[src/rtl/interrupt_controller_if.sv]
// Bundle of request-side and sequencer-side signals around the interrupt controller.
// The master side is the sequencer/decoder/peripherals and the slave side is the controller.
interface interrupt_controller_if #(
    parameter int N_IRQ = 4
);
    logic [N_IRQ-1:0] irq_req;
    logic [N_IRQ-1:0] irq_mask;
    logic             global_en;
    logic             seq_branch;
    logic [7:0]       next_addr;
    logic             reti;
    logic             irq_jmp;
    logic [3:0]       irq_vector;
    logic             ret_jmp;
    logic [7:0]       ret_addr;
    logic [N_IRQ-1:0] irq_pending;
    logic [N_IRQ-1:0] irq_active;
    logic             stack_err;

    modport master (
        output irq_req, irq_mask, global_en, seq_branch, next_addr, reti,
        input  irq_jmp, irq_vector, ret_jmp, ret_addr, irq_pending, irq_active, stack_err
    );

    modport slave (
        input  irq_req, irq_mask, global_en, seq_branch, next_addr, reti,
        output irq_jmp, irq_vector, ret_jmp, ret_addr, irq_pending, irq_active, stack_err
    );
endinterface

[src/rtl/interrupt_controller.sv]
// Prioritised, nestable interrupt scheduler: latches request edges, dispatches vectors,
// and keeps return addresses on a small hardware stack for RETI.

// Per-line edge detector and pending latch. A new edge wins over a same-cycle dispatch clear.
module irq_lane (
    input  logic clk,
    input  logic rst_n,
    input  logic req,
    input  logic clr,
    output logic pending
);
    logic req_q;

    always_ff @(posedge clk or negedge rst_n) begin
        if (!rst_n) begin
            req_q   <= 1'b0;
            pending <= 1'b0;
        end else begin
            req_q <= req;
            if (req && !req_q)
                pending <= 1'b1;
            else if (clr)
                pending <= 1'b0;
        end
    end
endmodule

module interrupt_controller #(
    parameter int         N_IRQ       = 4,
    parameter int         STACK_DEPTH = 4,
    parameter logic [3:0] VECTOR_BASE = 4'h8
) (
    input  logic                  clk,
    input  logic                  async_reset_n,
    interrupt_controller_if.slave bus
);
    localparam int IW  = (N_IRQ > 1) ? $clog2(N_IRQ) : 1;
    localparam int SPW = $clog2(STACK_DEPTH + 1);
    localparam int AW  = (STACK_DEPTH > 1) ? $clog2(STACK_DEPTH) : 1;

    typedef enum logic [1:0] {READY, JUMP, RETURN} state_t;

    state_t           state;
    logic [N_IRQ-1:0] pending, active, clr;
    logic [7:0]       stack [STACK_DEPTH];
    logic [SPW-1:0]   sp, sp_m1;
    logic             irq_jmp, ret_jmp, stack_err;
    logic [3:0]       irq_vector;
    logic [7:0]       ret_addr;
    logic             cand_vld, act_vld, full, empty, disp;
    logic [IW-1:0]    cand_idx, act_idx;

    for (genvar i = 0; i < N_IRQ; i++) begin : g_lane
        irq_lane u_lane (
            .clk     (clk),
            .rst_n   (async_reset_n),
            .req     (bus.irq_req[i]),
            .clr     (clr[i]),
            .pending (pending[i])
        );
    end

    // Descending scan so the last hit is the lowest (highest-priority) index.
    always_comb begin
        cand_vld = 1'b0;
        cand_idx = '0;
        act_vld  = 1'b0;
        act_idx  = '0;
        for (int i = N_IRQ - 1; i >= 0; i--) begin
            if (pending[i] && bus.irq_mask[i] && bus.global_en) begin
                cand_vld = 1'b1;
                cand_idx = IW'(i);
            end
            if (active[i]) begin
                act_vld = 1'b1;
                act_idx = IW'(i);
            end
        end
    end

    assign full  = (sp == SPW'(STACK_DEPTH));
    assign empty = (sp == '0);
    assign sp_m1 = sp - SPW'(1);
    assign disp  = (state == READY) && cand_vld && (!act_vld || (cand_idx < act_idx)) &&
                   !full && !bus.seq_branch && !bus.reti;

    always_comb begin
        clr = '0;
        if (disp)
            clr[cand_idx] = 1'b1;
    end

    always_ff @(posedge clk or negedge async_reset_n) begin
        if (!async_reset_n) begin
            state      <= READY;
            active     <= '0;
            sp         <= '0;
            irq_jmp    <= 1'b0;
            irq_vector <= 4'h0;
            ret_jmp    <= 1'b0;
            ret_addr   <= 8'h00;
            stack_err  <= 1'b0;
            for (int k = 0; k < STACK_DEPTH; k++)
                stack[k] <= 8'h00;
        end else begin
            case (state)
                READY: begin
                    if (disp) begin
                        stack[sp[AW-1:0]] <= bus.next_addr;
                        sp                <= sp + SPW'(1);
                        active[cand_idx]  <= 1'b1;
                        irq_vector        <= VECTOR_BASE + 4'(cand_idx);
                        irq_jmp           <= 1'b1;
                        state             <= JUMP;
                    end else if (bus.reti) begin
                        if (!empty) begin
                            // Nesting only ever goes to lower indices, so the lowest active line is the newest.
                            ret_addr        <= stack[sp_m1[AW-1:0]];
                            sp              <= sp_m1;
                            active[act_idx] <= 1'b0;
                            ret_jmp         <= 1'b1;
                            state           <= RETURN;
                        end else begin
                            stack_err <= 1'b1;
                        end
                    end
                end
                JUMP: begin
                    irq_jmp <= 1'b0;
                    state   <= READY;
                end
                RETURN: begin
                    ret_jmp <= 1'b0;
                    state   <= READY;
                end
                default: state <= READY;
            endcase
        end
    end

    assign bus.irq_jmp     = irq_jmp;
    assign bus.irq_vector  = irq_vector;
    assign bus.ret_jmp     = ret_jmp;
    assign bus.ret_addr    = ret_addr;
    assign bus.irq_pending = pending;
    assign bus.irq_active  = active;
    assign bus.stack_err   = stack_err;
endmodule

[src/flat_wrapper.sv]
// flat-port wrapper written by rule: the top's interface ports become plain ports
module interrupt_controller_flat 
#(
    parameter int         N_IRQ       = 4,
    parameter int         STACK_DEPTH = 4,
    parameter logic [3:0] VECTOR_BASE = 4'h8
)
  (clk, async_reset_n, bus_irq_req, bus_irq_mask, bus_global_en, bus_seq_branch, bus_next_addr, bus_reti, bus_irq_jmp, bus_irq_vector, bus_ret_jmp, bus_ret_addr, bus_irq_pending, bus_irq_active, bus_stack_err);
  interrupt_controller_if #(.N_IRQ(N_IRQ)) bus_i ();
  input  logic clk;
  input  logic async_reset_n;
  input wire logic [$bits(bus_i.irq_req)-1:0] bus_irq_req;
  input wire logic [$bits(bus_i.irq_mask)-1:0] bus_irq_mask;
  input wire logic [$bits(bus_i.global_en)-1:0] bus_global_en;
  input wire logic [$bits(bus_i.seq_branch)-1:0] bus_seq_branch;
  input wire logic [$bits(bus_i.next_addr)-1:0] bus_next_addr;
  input wire logic [$bits(bus_i.reti)-1:0] bus_reti;
  output wire logic [$bits(bus_i.irq_jmp)-1:0] bus_irq_jmp;
  output wire logic [$bits(bus_i.irq_vector)-1:0] bus_irq_vector;
  output wire logic [$bits(bus_i.ret_jmp)-1:0] bus_ret_jmp;
  output wire logic [$bits(bus_i.ret_addr)-1:0] bus_ret_addr;
  output wire logic [$bits(bus_i.irq_pending)-1:0] bus_irq_pending;
  output wire logic [$bits(bus_i.irq_active)-1:0] bus_irq_active;
  output wire logic [$bits(bus_i.stack_err)-1:0] bus_stack_err;
  assign bus_i.irq_req = bus_irq_req;
  assign bus_i.irq_mask = bus_irq_mask;
  assign bus_i.global_en = bus_global_en;
  assign bus_i.seq_branch = bus_seq_branch;
  assign bus_i.next_addr = bus_next_addr;
  assign bus_i.reti = bus_reti;
  assign bus_irq_jmp = bus_i.irq_jmp;
  assign bus_irq_vector = bus_i.irq_vector;
  assign bus_ret_jmp = bus_i.ret_jmp;
  assign bus_ret_addr = bus_i.ret_addr;
  assign bus_irq_pending = bus_i.irq_pending;
  assign bus_irq_active = bus_i.irq_active;
  assign bus_stack_err = bus_i.stack_err;
  interrupt_controller #(.N_IRQ(N_IRQ), .STACK_DEPTH(STACK_DEPTH), .VECTOR_BASE(VECTOR_BASE)) u_core (.clk(clk), .async_reset_n(async_reset_n), .bus(bus_i));
endmodule
[config.mk]
export PLATFORM = asap7
export DESIGN_NAME = interrupt_controller_flat
export DESIGN_NICKNAME = d
export VERILOG_FILES = /design/src/rtl/interrupt_controller_if.sv /design/src/rtl/interrupt_controller.sv /design/src/flat_wrapper.sv
export SDC_FILE = /design/constraint.sdc
export NUM_CORES = 1
export LEC_CHECK = 0
export ABC_AREA = 1
export BUFFER_PORTS_ARGS = -buffer_cell BUFx2_ASAP7_75t_R
export CELL_PAD_IN_SITES_DETAIL_PLACEMENT = 1
export CELL_PAD_IN_SITES_GLOBAL_PLACEMENT = 2
export CORE_MARGIN = 3
export CORE_UTILIZATION = 40
export CORNER = TC
export DETAILED_ROUTE_END_ITERATION = 16
export GPL_TIMING_DRIVEN = 0
export PLACE_DENSITY = 0.88
export SLEW_MARGIN = 40
export SYNTH_ARGS = -nofsm -noshare
export SYNTH_HDL_FRONTEND = slang
export SYNTH_SLANG_ARGS = --single-unit
[constraint.sdc]
# times in ps, capacitances in fF
create_clock -name clk -period 630 [get_ports clk]
set_clock_uncertainty 20 [all_clocks]
set_input_delay 63 -clock clk [delete_from_list [all_inputs] [get_ports clk]]
set_output_delay 63 -clock clk [all_outputs]
set_load 2 [all_outputs]
Word level (Yosys, flattened, before mapping). Index checks and enable logic that the tools add are counted.

Bits in registers: 64. Input port bits: 21. Output and inout bits: 23.

Add/sub/neg operators: 3. Bitwise gates (word level): 7. Magnitude comparators: 8. Reduce and logical (&&, ||, !) cells: 45. Multiplexer cells: 51. Equality and inequality tests: 10.

Operators by type and width (count): $bwmux W32 (1); $mux W2 (12); $mux W8 (3); $mux W1 (22); $logic_and A1 B1 Y1 (20); $bmux W8 S2 (1); $demux W8 S2 (1); $mux W4 (4); $reduce_bool A2 Y1 (7); $reduce_and A4 Y1 (3); $mux W3 (3); $logic_not A1 Y1 (8); $ne A2 B2 Y1 const B (4); $ge A3 B3 Y1 const B (2); $lt A2 B3 Y1 const B (2); $not A2 Y3 (2); $reduce_and A2 Y1 (3); $add A4 B2 Y4 const A (1); $and A4 B4 Y4 (1); $demux W1 S2 (2); $ge A2 B1 Y1 const B (2); $not A4 Y4 (1); $or A4 B4 Y4 (1); $pmux W1 S2 (2); 15 further kinds (16).

Depth between registers and ports, before layout. Gate-level depths: netlist of run 1.

Word-level depth: 15. Depth in mapped cells: 8. Depth with buffers taken out: 8.

Modules after synthesis. A second synthesis of run 1 with hierarchy kept.

Cell total of the unflattened synthesis: 354. Area total of the unflattened synthesis: 51.117 sq um.

By module, submodules not included: interrupt_controller (seq. area each 20.849 sq um, instances 1, area an instance 46.685 sq um, cells an instance 330); irq_lane (seq. area each 0.758 sq um, instances 4, area an instance 1.108 sq um, cells an instance 6).

Worst setup path before layout of run 1. OpenSTA, ideal clock, no wires.

Path kind: register to register. From: register u_core.active[0] (netlist: u_core.bus.irq_active[0]). To: register u_core.stack[1] in the netlist's numbering. Path buffers: 0. Period minus slack after synthesis: 292.0 ps. Data required time: 588.9 ps. Setup slack: 338.0 ps. Cell stages (with the launch flop): 9. Arrival time: 250.9 ps. Library setup time: 21.1 ps. Cells stage by stage: DFFASRHQNx1 > INVx2 > NOR2x1 > OAI21x1 > NOR3x2 > AND2x4 > NAND2x2 > NOR2x1 > NOR2x2.

Cells in the longest elaborated chain, start to end: 8. Elaborated cells between the ends (all ways): 10. Classes of those cells: order compare: 1; mux: 2; reduce/logical: 7.

RTL lines: start: declaration (RTL line interrupt_controller.sv:44) `logic [N_IRQ-1:0] pending, active, clr;`; start signal: assignment (RTL line interrupt_controller.sv:96) `active <= '0;`; start signal: indexed assignment (RTL line interrupt_controller.sv:111) `active[cand_idx] <= 1'b1;`; start signal: indexed assignment (RTL line interrupt_controller.sv:120) `active[act_idx] <= 1'b0;`; $mux W2 or $mux W1 (tied branches) (RTL line interrupt_controller.sv:74) `if (active[i]) begin`; $lt A2 B2 Y1 or $logic_not A1 Y1 (tied branches) (RTL line interrupt_controller.sv:84) `assign disp = (state == READY) && cand_vld && (!act_vld || (cand_idx < act_idx)) &&`; $logic_or A1 B1 Y1 * (RTL line interrupt_controller.sv:84); $logic_and A1 B1 Y1 * (2 in a row) (RTL line interrupt_controller.sv:84); $logic_and A1 B1 Y1 * (2 in a row) (RTL line interrupt_controller.sv:85) `!full && !bus.seq_branch && !bus.reti;`; $reduce_and A2 Y1 (no source line) *; end signal: indexed assignment (RTL line interrupt_controller.sv:109) `stack[sp[AW-1:0]] <= bus.next_addr;`; end: declaration (RTL line interrupt_controller.sv:45) `logic [7:0] stack [STACK_DEPTH];`.

Every way passes the cells marked *; elsewhere a longest branch is shown, timed or not. A chain may end at the register's enable or synchronous reset.

Worst setup path in the final report of run 1.
From: register u_core.sp[0]. To: register u_core.stack[4] in the netlist's numbering.

Cells in the longest elaborated chain, start to end: 6. Elaborated cells between the ends (all ways): 13. Classes of those cells: order compare: 2; eq/ne: 1; mux: 3; bitwise: 1; reduce/logical: 6.

RTL lines: start: declaration (RTL line interrupt_controller.sv:46) `logic [SPW-1:0] sp, sp_m1;`; start signal: assignment (RTL line interrupt_controller.sv:110) `sp <= sp + SPW'(1);`; start signal: assignment (RTL line interrupt_controller.sv:119) `sp <= sp_m1;`; $not A2 Y3 (not written as such) or $eq A3 B3 Y1 (tied branches) (RTL line interrupt_controller.sv:109, interrupt_controller.sv:81); $ge A3 B3 Y1 (not written as such) (tied with other cells) (RTL line interrupt_controller.sv:109); $logic_and A1 B1 Y1, on equally long branches (RTL line interrupt_controller.sv:109, interrupt_controller.sv:84); $mux W8 (not written as such) or $logic_and A1 B1 Y1 (tied branches) (RTL line interrupt_controller.sv:109, interrupt_controller.sv:85); $demux W8 S2 or $logic_and A1 B1 Y1 (tied branches) (RTL line interrupt_controller.sv:109, interrupt_controller.sv:85); $bwmux W32 or $reduce_and A2 Y1 (tied branches).

Parallel ways exist; a longest one is shown, timed or not.

==> impl_metrics.env, run 1 <==
export IMPL_cp_arrival_ps=340
export IMPL_finalSetupTns_ps=0
export IMPL_drc=0
export IMPL_grt_pass1_wl_um=1750
export IMPL_cts_sinks=63
export IMPL_wl_per_cell_um=2.03
export IMPL_syn_cell_area_um2=50.0
export IMPL_ys_types=28
export IMPL_grt_pass1_vias=3274
export IMPL_hold_viol_final=0
export IMPL_track_usage_pct=4.66
export IMPL_place_ws_ps=298
export IMPL_diodes=0
export IMPL_worst_slack_ps=313
export IMPL_finalNonFillerCells=555
export IMPL_yosysTopAreaCellShare_pct=47.8
export IMPL_die_area_um2=295
export IMPL_cts_max_level=3
export IMPL_cts_tree="done"
export IMPL_period_share_pct=50.3
export IMPL_syn_inst=343
export IMPL_setup_viol=0
export IMPL_p_per_area_nw_per_um2=9600
export IMPL_post_dp_hpwl_um=865
export IMPL_ctsRootBufferMaster="BUFx4"
export IMPL_port_buffers=42
export IMPL_grt_max_degree=20
export IMPL_area_growth_pct=22.3
export IMPL_hp_class="in2reg"
export IMPL_peakVddDrop_uv=4110
export IMPL_relSlewSlack_pct=73.9
export IMPL_fmax_ghz=3.15
export IMPL_dr_total_vias=3320
export IMPL_yosys_warnings=1
export IMPL_pin_count=44
export IMPL_place_gp_congestion=0.531
export IMPL_synth_top_area_cell="DFFASRHQNx1"
export IMPL_cts_buffer_depth=2
export IMPL_end_kind="register"
export IMPL_synth_adder_area_share_pct=0
export IMPL_drtIter0Drc=51
export IMPL_power_leakage_nw=42.1
export IMPL_initial_core_util_pct=41.6
export IMPL_start_kind="register"
export IMPL_drive_gt1_share_pct=33.5
export IMPL_nNetsFinal=492
export IMPL_ys_ff_latch=63
export IMPL_maxCapViolations=0
export IMPL_crit_fanout=10
export IMPL_die_y_um=17.2
export IMPL_postCtsSetupRepairBufs=0
export IMPL_fin_crit_ps=317
export IMPL_grt_overflow=0
export IMPL_synth_area_leaders="DFFASRHQNx1 (48%), NOR2x1 (13%), OA21x2 (7.1%), OR3x1 (5.2%), INVx1 (2.9%)"
export IMPL_core_um2=120
export IMPL_synthXorXnorAreaFrac_pct=0.642
export IMPL_viasPerCell=5.98
export IMPL_crit_required_ps=653
export IMPL_clock_latency_ps=62
export IMPL_cts_buffers=9
export IMPL_synth_ff_type="DFFASRHQNx1"
export IMPL_clkTransAtPathRegs_ps=21
export IMPL_die_x_um=17.2
export IMPL_detail_route_antenna_nets=0
export IMPL_rsz0062_at_grt="false"
export IMPL_status="completed"
export IMPL_async_reset_ff_share_pct=100
export IMPL_synth_comb_area_leader="simple AND/OR/NAND/NOR gates"
export IMPL_slew_violations=0
export IMPL_tightest_slew_ps=83.5
export IMPL_synth_simple_area_share_pct=30.2
export IMPL_ys_seq_area_share_pct=47.8
export IMPL_drtPass1Iterations=3
export IMPL_path_class="reg2reg"
export IMPL_place_inst=530
export IMPL_synth_compound_area_share_pct=14.6
export IMPL_totalPowerFinal_mw=0.587
export IMPL_wirelength_um=1130
export IMPL_post_synth_cell_area_avg_um2=0.146
export IMPL_rows=40
## synth_stat cells, types with 2 or more instances
| master | instances |
|---|---|
| NOR2x2 | 9 |
| AO21x1 | 12 |
| OR3x1 | 30 |
| AOI22x1 | 2 |
| BUFx2 | 12 |
| AND2x2 | 7 |
| NAND2x1 | 10 |
| NOR2x1 | 76 |
| AOI21x1 | 8 |
| AND4x1 | 7 |
| BUFx6f | 5 |
| INVx2 | 3 |
| OA211x2 | 2 |
| OA21x2 | 35 |
| XOR2x2 | 2 |
| NAND2x2 | 8 |
| INVx1 | 33 |
| OA22x2 | 2 |
| DFFASRHQNx1 | 63 |
| OAI21x1 | 7 |
| NAND3x1 | 3 |
## per-stage QoR
stage | util (%) | cell area [µm²] | hold WS (ps)
2_1_floorplan | - | 52.7 | 21.8
3_3_place_gp | 48.4 | 58.1 | 35.3
3_5_place_dp | 49.0 | 58.8 | 35.8
4_1_cts | 50.8 | 61.1 | 0.264
5_1_grt | 50.9 | 61.1 | 3.83
6_report | 50.9 | 61.1 | 7.25
## critical path: stages, from the launching register on
cell and delay (ps):
DFFASRHQNx1 60, BUFx6f 26, NAND2x2 15, OAI21x1 21, NOR3x2 37, AND2x4 41, NAND2x2 34, NOR2x1 25
NOR2x2 12
## layer usage
| layer | GRT usage (%) | vias up | routed length, µm |
|---|---|---|---|
| M6 | 0 | 0 | 0 |
| M4 | 1.67 | 42 | 76 |
| M5 | 1.89 | 0 | 60 |
| M3 | 9.02 | 130 | 538 |
| M2 | 10.2 | 1857 | 450 |
| M1 | - | 1291 | - |
| M7 | 0 | - | 0 |
## timing repair
action | CTS | global route
hold buffers | 9 | 1
endpoints found under the hold margin | 18 | 1
resized for setup | 0 | 0
## placed cells by master (no fill, tap or decap), types with 5 or more instances in the layout
cell         Yosys  layout
AND4x1           7       7
AOI21x1          8       8
OAI21x1          7       7
NAND2x1         10      10
AND2x2           7       7
NOR2x2           9       9
BUFx2           12      67
BUFx4            0       9
DFFASRHQNx1     63      63
NOR2x1          76      76
BUFx6f           5       5
AO21x1          12      12
OR3x1           30      30
NAND2x2          8       8
TIEHIx1          1      63
OA21x2          35      35
INVx1           33      33
## final timing paths
kind,startpoint,to,slack [ps],cells after the start
min in group asynchronous,async_reset_n,u_core.g_lane[3].u_lane.req_q,8,3
worst max register to register,u_core.sp[0],u_core.stack[4],313,8
max in group asynchronous,async_reset_n,u_core.bus.ret_addr[5],534,4
worst min register to register,u_core.bus.irq_vector[3],u_core.bus.irq_vector[3],35,1
worst min-delay path,bus_next_addr[3],u_core.stack[11],7,3
worst max-delay path,u_core.sp[0],u_core.stack[4],313,8
## area by class of cell
class / count / area, µm²
tap: 80 / 2.33
multi-input combinational: 224 / 22.7
timing repair buffer: 55 / 4.51
fill: 846 / 59.0
tie: 64 / 2.80
sequential: 63 / 23.9
inverter: 36 / 1.62
buffer: 18 / 1.69
clock buffer: 15 / 1.59
## state kept, by name, summed over array words and instances, names as in the netlist
name and cells:
u_core.bus.irq_active 4, u_core.bus.irq_jmp 1, u_core.bus.irq_vector 3, u_core.bus.ret_addr 8, u_core.bus.ret_jmp 1, u_core.bus.stack_err 1
u_core.g_lane.u_lane.pending 4, u_core.g_lane.u_lane.req_q 4, u_core.sp 3, u_core.stack 32, u_core.state 2
## power breakdown
group | total (mW) | switching, mW | leakage [nW] | internal (mW)
Clock | 0.0831 | 0.0395 | 1.89 | 0.0436
Sequential | 0.210 | 0.0265 | 11.9 | 0.184
Combinational | 0.293 | 0.156 | 28.4 | 0.137
Total | 0.587 | 0.222 | 42.1 | 0.365
## cell families after synthesis
logic type / after synthesis
other: 2
DFF: 63
AOI/OAI and AO/OA: 69
and+or+nand+nor: 153
xor gates and xnor gates: 2
buffers and inverters: 54
(Power assumes the default switching activity.)
==> run 2, diff against run 1 <==
- ABC_AREA: 1 -> 0
- PLACE_DENSITY: 0.88 -> 0.89
- clock period: 630 -> 320 ps (I/O delays scaled with it)
==> run 2 against run 1 <==
  * Via count increased by 11%
  * Power is 87% higher
  * Largest cell class unchanged
  * Combinational power rose by 69%
  * Hold slack got worse by 4.2 ps
  * Cell area down 0.83%
  * Utilization rose by 2.4 points
  * Wire length up 9.3%
  * Setup slack got worse by 310 ps
  * Critical path depth shrank 1
  * Sequential cell count did not move
  * Global-route usage rose by 0.59 points
  * Clock power increased to 2.5 times the previous value
==> impl_metrics.env, run 2 <==
export IMPL_power_leakage_nw=41.5
export IMPL_hp_class="in2reg"
export IMPL_worst_slack_ps=7.01
export IMPL_grt_pass1_wl_um=1890
export IMPL_totalPowerFinal_mw=1.10
export IMPL_grt_overflow=0
export IMPL_m2_usage_pct=11.5
export IMPL_p_per_area_nw_per_um2=18100
export IMPL_drtIter0Drc=101
export IMPL_rows=39
export IMPL_postPlaceCellArea_um2=55.9
export IMPL_start_kind="register"
export IMPL_final_util_pct=53.3
export IMPL_cts_sinks=63
export IMPL_hold_viol_final=0
export IMPL_cpMostUsedCell="BUFx6f"
export IMPL_cts_buffers=9
export IMPL_m3WireLength_um=575
export IMPL_post_synth_cell_area_avg_um2=0.144
export IMPL_top_usage_layer="M2"
export IMPL_syn_inst=328
export IMPL_path_class="reg2reg"
export IMPL_ys_ff_latch=63
export IMPL_yosysTopAreaCellShare_pct=50.6
export IMPL_slew_violations=0
export IMPL_crit_path_max_incr_delay_ps=72
export IMPL_syn_cell_area_um2=47.2
export IMPL_clkTransAtPathRegs_ps=21
export IMPL_wl_per_cell_um=2.18
export IMPL_wl_m4_um=142
export IMPL_cts_tree="done"
export IMPL_top_register="u_core.stack"
export IMPL_largest_reg_flops=32
export IMPL_track_usage_pct=5.25
export IMPL_cts_max_level=3
export IMPL_ys_seq_area_share_pct=50.6
export IMPL_diodes=0
export IMPL_synth_area_leaders="DFFASRHQNx1 (51%), AO21x1 (6.3%), INVx1 (5.8%), AND4x1 (5.4%), OA211x2 (4.7%)"
export IMPL_yosys_warnings=1
export IMPL_drive_gt1_share_pct=34.2
export IMPL_synth_top_cells_by_count="DFFASRHQNx1 (63), INVx1 (63), AO21x1 (34)"
export IMPL_fmax_ghz=3.20
export IMPL_gr_usage_m4_pct=2.39
export IMPL_grt_max_degree=20
export IMPL_drtPass1Iterations=4
export IMPL_die_area_um2=284
export IMPL_place_gp_congestion=0.577
export IMPL_wl_m2_um=457
export IMPL_peakVddDrop_uv=7260
export IMPL_finalSetupTns_ps=0
export IMPL_area_growth_pct=28.5
export IMPL_r2r_slack_ps=7
export IMPL_synth_top_area_cell="DFFASRHQNx1"
export IMPL_finalNonFillerCells=563
export IMPL_async_reset_ff_share_pct=100
export IMPL_final_area_um2=60.6
export IMPL_rsz0062_at_grt="false"
export IMPL_cts_buffer_depth=2
export IMPL_wirelength_um=1230
export IMPL_crit_slowest_cell="DFFASRHQNx1"
export IMPL_period_share_pct=97.8
export IMPL_port_buffers=42
export IMPL_maxCapViolations=0
export IMPL_tightest_slew_ps=83.6
export IMPL_viasPerCell=6.57
export IMPL_initial_core_util_pct=41.5
export IMPL_setup_viol=0
export IMPL_place_ws_ps=-2.57
export IMPL_crit_required_ps=344
export IMPL_detail_route_antenna_nets=0
export IMPL_ctsRootBufferMaster="BUFx4"
export IMPL_die_x_um=16.9
export IMPL_whs_ps=3.07
export IMPL_use_m3_pct=9.76
export IMPL_mostFrequentLayoutCell="BUFx2"
export IMPL_crit_fanout=10
export IMPL_post_dp_hpwl_um=905
export IMPL_synth_ff_type="DFFASRHQNx1"
export IMPL_layout_common_cells="BUFx2 (88), INVx1 (63), DFFASRHQNx1 (63), TIEHIx1 (63), AO21x1 (34)"
export IMPL_place_inst=513
export IMPL_die_y_um=16.9
export IMPL_relSlewSlack_pct=73.9
export IMPL_top_regs="u_core.stack x32, u_core.bus.ret_addr x8"
export IMPL_nNetsFinal=501
export IMPL_grt_pass1_vias=3446
export IMPL_ys_types=35
export IMPL_path_cells="AND3x1, OA211x2, BUFx6f, OA21x2, BUFx6f, NAND3x2, AO21x2"
export IMPL_fin_crit_ps=313
export IMPL_drc=0
export IMPL_dr_total_vias=3701
export IMPL_core_um2=114
export IMPL_cp_arrival_ps=337
export IMPL_end_kind="register"
export IMPL_status="completed"
export IMPL_pin_count=44
export IMPL_clock_latency_ps=62
==> run 2: changes by cell type in the layout (fill, tap and decap cells not counted), sizes merged, moves of 5 or more <==
cell,before,now
NOR2,85,2
BUF,88,117
INV,36,63
AO21,12,37
OA21,35,12
OR3,30,10
AND4,7,25
OA211,2,19
AND3,1,16
AO22,1,6
AOI21,8,3
NAND2,18,23
==> run 2: per-layer routing <==
metal | up-vias | part of all wire (%)
M7 | - | 0
M6 | 0 | 0
M5 | 0 | 4.4
M4 | 44 | 12
M3 | 232 | 47
M2 | 2079 | 37
M1 | 1346 | -
==> run 2: final cells by class <==
class | count | area, µm²
Fill cell | 834 | 53.1
Sequential cell | 63 | 23.9
Multi-Input combinational cell | 178 | 18.5
Timing Repair Buffer | 79 | 6.28
Tie cell | 64 | 2.80
Inverter | 63 | 2.76
Tap cell | 78 | 2.27
Clock buffer | 16 | 2.16
Buffer | 22 | 2.01
==> run 2: critical path: cells and delay by family (launching register included) <==
kind	cells	cell delay, ps
buffers and inverters	2	51
AND/OR/NAND/NOR	2	54
AO/OA/AOI/OAI	3	93
flip-flops	1	72
==> run 2: cell families after synthesis <==
family                    share of synthesized area [%]
and+or+nand+nor                                    18.7
AOI/OAI and AO/OA                                  19.4
other                                             0.185
xor gates and xnor gates                           1.05
buffers and inverters                              10.0
DFF                                                50.6
==> run 2: where the power goes <==
| group | switching, mW | leakage, nW | internal, mW | total [mW] |
|---|---|---|---|---|
| Combinational | 0.260 | 28.0 | 0.236 | 0.496 |
| Sequential | 0.0494 | 10.7 | 0.341 | 0.390 |
| Clock | 0.0831 | 2.85 | 0.126 | 0.209 |
| Total | 0.393 | 41.5 | 0.703 | 1.10 |
==> run 2: worst paths after layout <==
| check | endpoint | cells after the start | from |
|---|---|---|---|
| setup / recovery | u_core.stack[12] | 7 | u_core.state[0] |
| hold / removal | u_core.stack[4] | 4 | bus_next_addr[4] |
| setup reg to reg | u_core.stack[12] | 7 | u_core.state[0] |
| hold reg to reg | u_core.g_lane[1].u_lane.pending | 1 | u_core.g_lane[1].u_lane.req_q |
| max in group asynchronous | u_core.bus.irq_jmp | 6 | async_reset_n |
| min in group asynchronous | u_core.stack[26] | 5 | async_reset_n |
==> run 2: what timing repair did <==
item                                    4_1_cts  5_1_grt
hold buffers                                 30        2
resized for setup                             0        1
hold endpoints to repair                     87        3
cloned                                        0        0
setup buffers                                 1        1
endpoints found under the setup margin       16       19
pin swaps                                     0        1
==> run 3, diff against run 2 <==
==> constraint.sdc (replaced) <==
# times in ps, capacitances in fF
create_clock -name clk -period 345 [get_ports clk]
set_clock_uncertainty 20 [all_clocks]
set_input_delay 34.5 -clock clk [delete_from_list [all_inputs] [get_ports clk]]
set_output_delay 34.5 -clock clk [all_outputs]
set_load 5 [all_outputs]
==> run 3 against run 2 <==
  * Cell count down 1.4%
  * Cell area down 1.1%
  * Utilization down 0.56 points
  * Power decreased by 4.7%
  * Critical path type unchanged
==> impl_metrics.env, run 3 (synthesized netlist as in run 2, its figures left out) <==
export IMPL_status="completed"
export IMPL_place_ws_ps=22.4
export IMPL_largest_reg_flops=32
export IMPL_final_util_pct=52.7
export IMPL_die_y_um=16.9
export IMPL_grt_max_degree=20
export IMPL_crit_fanout=10
export IMPL_place_gp_congestion=0.577
export IMPL_layout_common_cells="BUFx2 (82), INVx1 (63), DFFASRHQNx1 (63), TIEHIx1 (63), AO21x1 (34)"
export IMPL_cp_num_buf_inv=2
export IMPL_relSlewSlack_pct=74.3
export IMPL_cts_max_level=3
export IMPL_cp_arrival_ps=352
export IMPL_grt_overflow=0
export IMPL_end_kind="register"
export IMPL_hp_class="in2reg"
export IMPL_totalPowerFinal_mw=1.04
export IMPL_start_kind="register"
export IMPL_postCtsSetupRepairBufs=0
export IMPL_crit_slowest_cell="DFFASRHQNx1"
export IMPL_drc=0
export IMPL_drtPass1Iterations=4
export IMPL_path_class="reg2reg"
export IMPL_rows=39
export IMPL_cts_buffer_depth=2
export IMPL_cts_tree="done"
export IMPL_core_um2=114
export IMPL_dr_total_vias=3601
export IMPL_drive_gt1_share_pct=33.1
export IMPL_mostFrequentLayoutCell="BUFx2"
export IMPL_period_share_pct=95.0
export IMPL_pin_count=44
export IMPL_track_usage_pct=5.18
export IMPL_post_dp_hpwl_um=905
export IMPL_grt_pass1_wl_um=1870
export IMPL_port_buffers=42
export IMPL_top_regs="u_core.stack x32, u_core.bus.ret_addr x8"
export IMPL_detail_route_antenna_nets=0
export IMPL_path_cells="AND3x1, OA211x2, BUFx6f, OA21x2, BUFx4f, NAND3x2, AO21x2"
export IMPL_viasPerCell=6.49
export IMPL_slew_violations=0
export IMPL_finalSetupTns_ps=0
export IMPL_clock_latency_ps=62
export IMPL_p_per_area_nw_per_um2=17400
export IMPL_fillers=827
export IMPL_place_inst=513
export IMPL_fin_crit_ps=328
export IMPL_cts_buffers=9
export IMPL_rsz0062_at_grt="false"
export IMPL_finalNonFillerCells=555
export IMPL_grt_pass1_vias=3420
export IMPL_cts_sinks=63
export IMPL_tightest_slew_ps=82.3
export IMPL_drtIter0Drc=67
export IMPL_hold_viol_final=0
export IMPL_clkTransAtPathRegs_ps=21
export IMPL_power_leakage_nw=40.6
export IMPL_fmax_ghz=3.05
export IMPL_crit_required_ps=369
export IMPL_setup_viol=0
export IMPL_worst_slack_ps=17.2
export IMPL_critical_path_top_delay_family="compound AO/OA/AOI/OAI gates"
export IMPL_maxCapViolations=0
export IMPL_wirelength_um=1200
export IMPL_wl_per_cell_um=2.16
export IMPL_ctsRootBufferMaster="BUFx4"
export IMPL_area_growth_pct=27.2
export IMPL_top_register="u_core.stack"
export IMPL_crit_path_max_incr_delay_ps=81
export IMPL_initial_core_util_pct=41.5
export IMPL_nNetsFinal=493
export IMPL_die_area_um2=284
export IMPL_diodes=0
export IMPL_die_x_um=16.9
export IMPL_peakVddDrop_uv=6820
[run 3: per-layer routing]
layer,share of wire [%],track usage [%],wire length (µm)
M6,0,0,0
M7,0,0,0
M4,12,2.42,144
M3,46,9.55,555
M2,37,11.3,446
M5,4.3,2.07,51
[run 3: area by class of cell]
| cell class | instances | area (µm²) | area share, % |
|---|---|---|---|
| Sequential cell | 63 | 23.9 | 39.8 |
| Multi-Input combinational cell | 178 | 18.5 | 30.8 |
| Timing Repair Buffer | 71 | 5.67 | 9.46 |
| Tie cell | 64 | 2.80 | 4.67 |
| Inverter | 63 | 2.76 | 4.59 |
| Tap cell | 78 | 2.27 | 3.79 |
| Clock buffer | 16 | 2.16 | 3.60 |
| Buffer | 22 | 1.98 | 3.31 |
[run 3: through the flow]
| step | area, µm² | hold slack (ps) |
|---|---|---|
| finish | 60.0 | 3.25 |
| global route | 60.0 | 0.251 |
| CTS | 60.0 | 1.71 |
| detailed placement | 55.9 | 17.8 |
| global placement | 55.2 | 21.0 |
| floorplan | 49.9 | -6.66 |
[run 3: worst min-delay path, delay by kind of cell]
kind	cells	cell delay [ps]
buf+inv	4	67
[run 3: power breakdown]
part	switching, mW	internal (mW)
registers	0.0470	0.316
logic	0.271	0.216
clock network	0.0764	0.117
[run 3: repair_timing]
item                      CTS  global route
resized for setup           0             0
hold endpoints to repair   86             0
hold buffers               26             0
[run 3: final timing paths]
check	depth (start not counted)	end	from	slack, ps
setup / recovery	7	u_core.stack[12]	u_core.bus.irq_active[0]	17
hold / removal	4	u_core.g_lane[3].u_lane.req_q	bus_irq_req[3]	3
setup reg to reg	7	u_core.stack[12]	u_core.bus.irq_active[0]	17
hold reg to reg	1	u_core.g_lane[1].u_lane.pending	u_core.g_lane[1].u_lane.req_q	42
max in group asynchronous	6	u_core.g_lane[1].u_lane.pending	async_reset_n	244
min in group asynchronous	5	u_core.stack[30]	async_reset_n	10
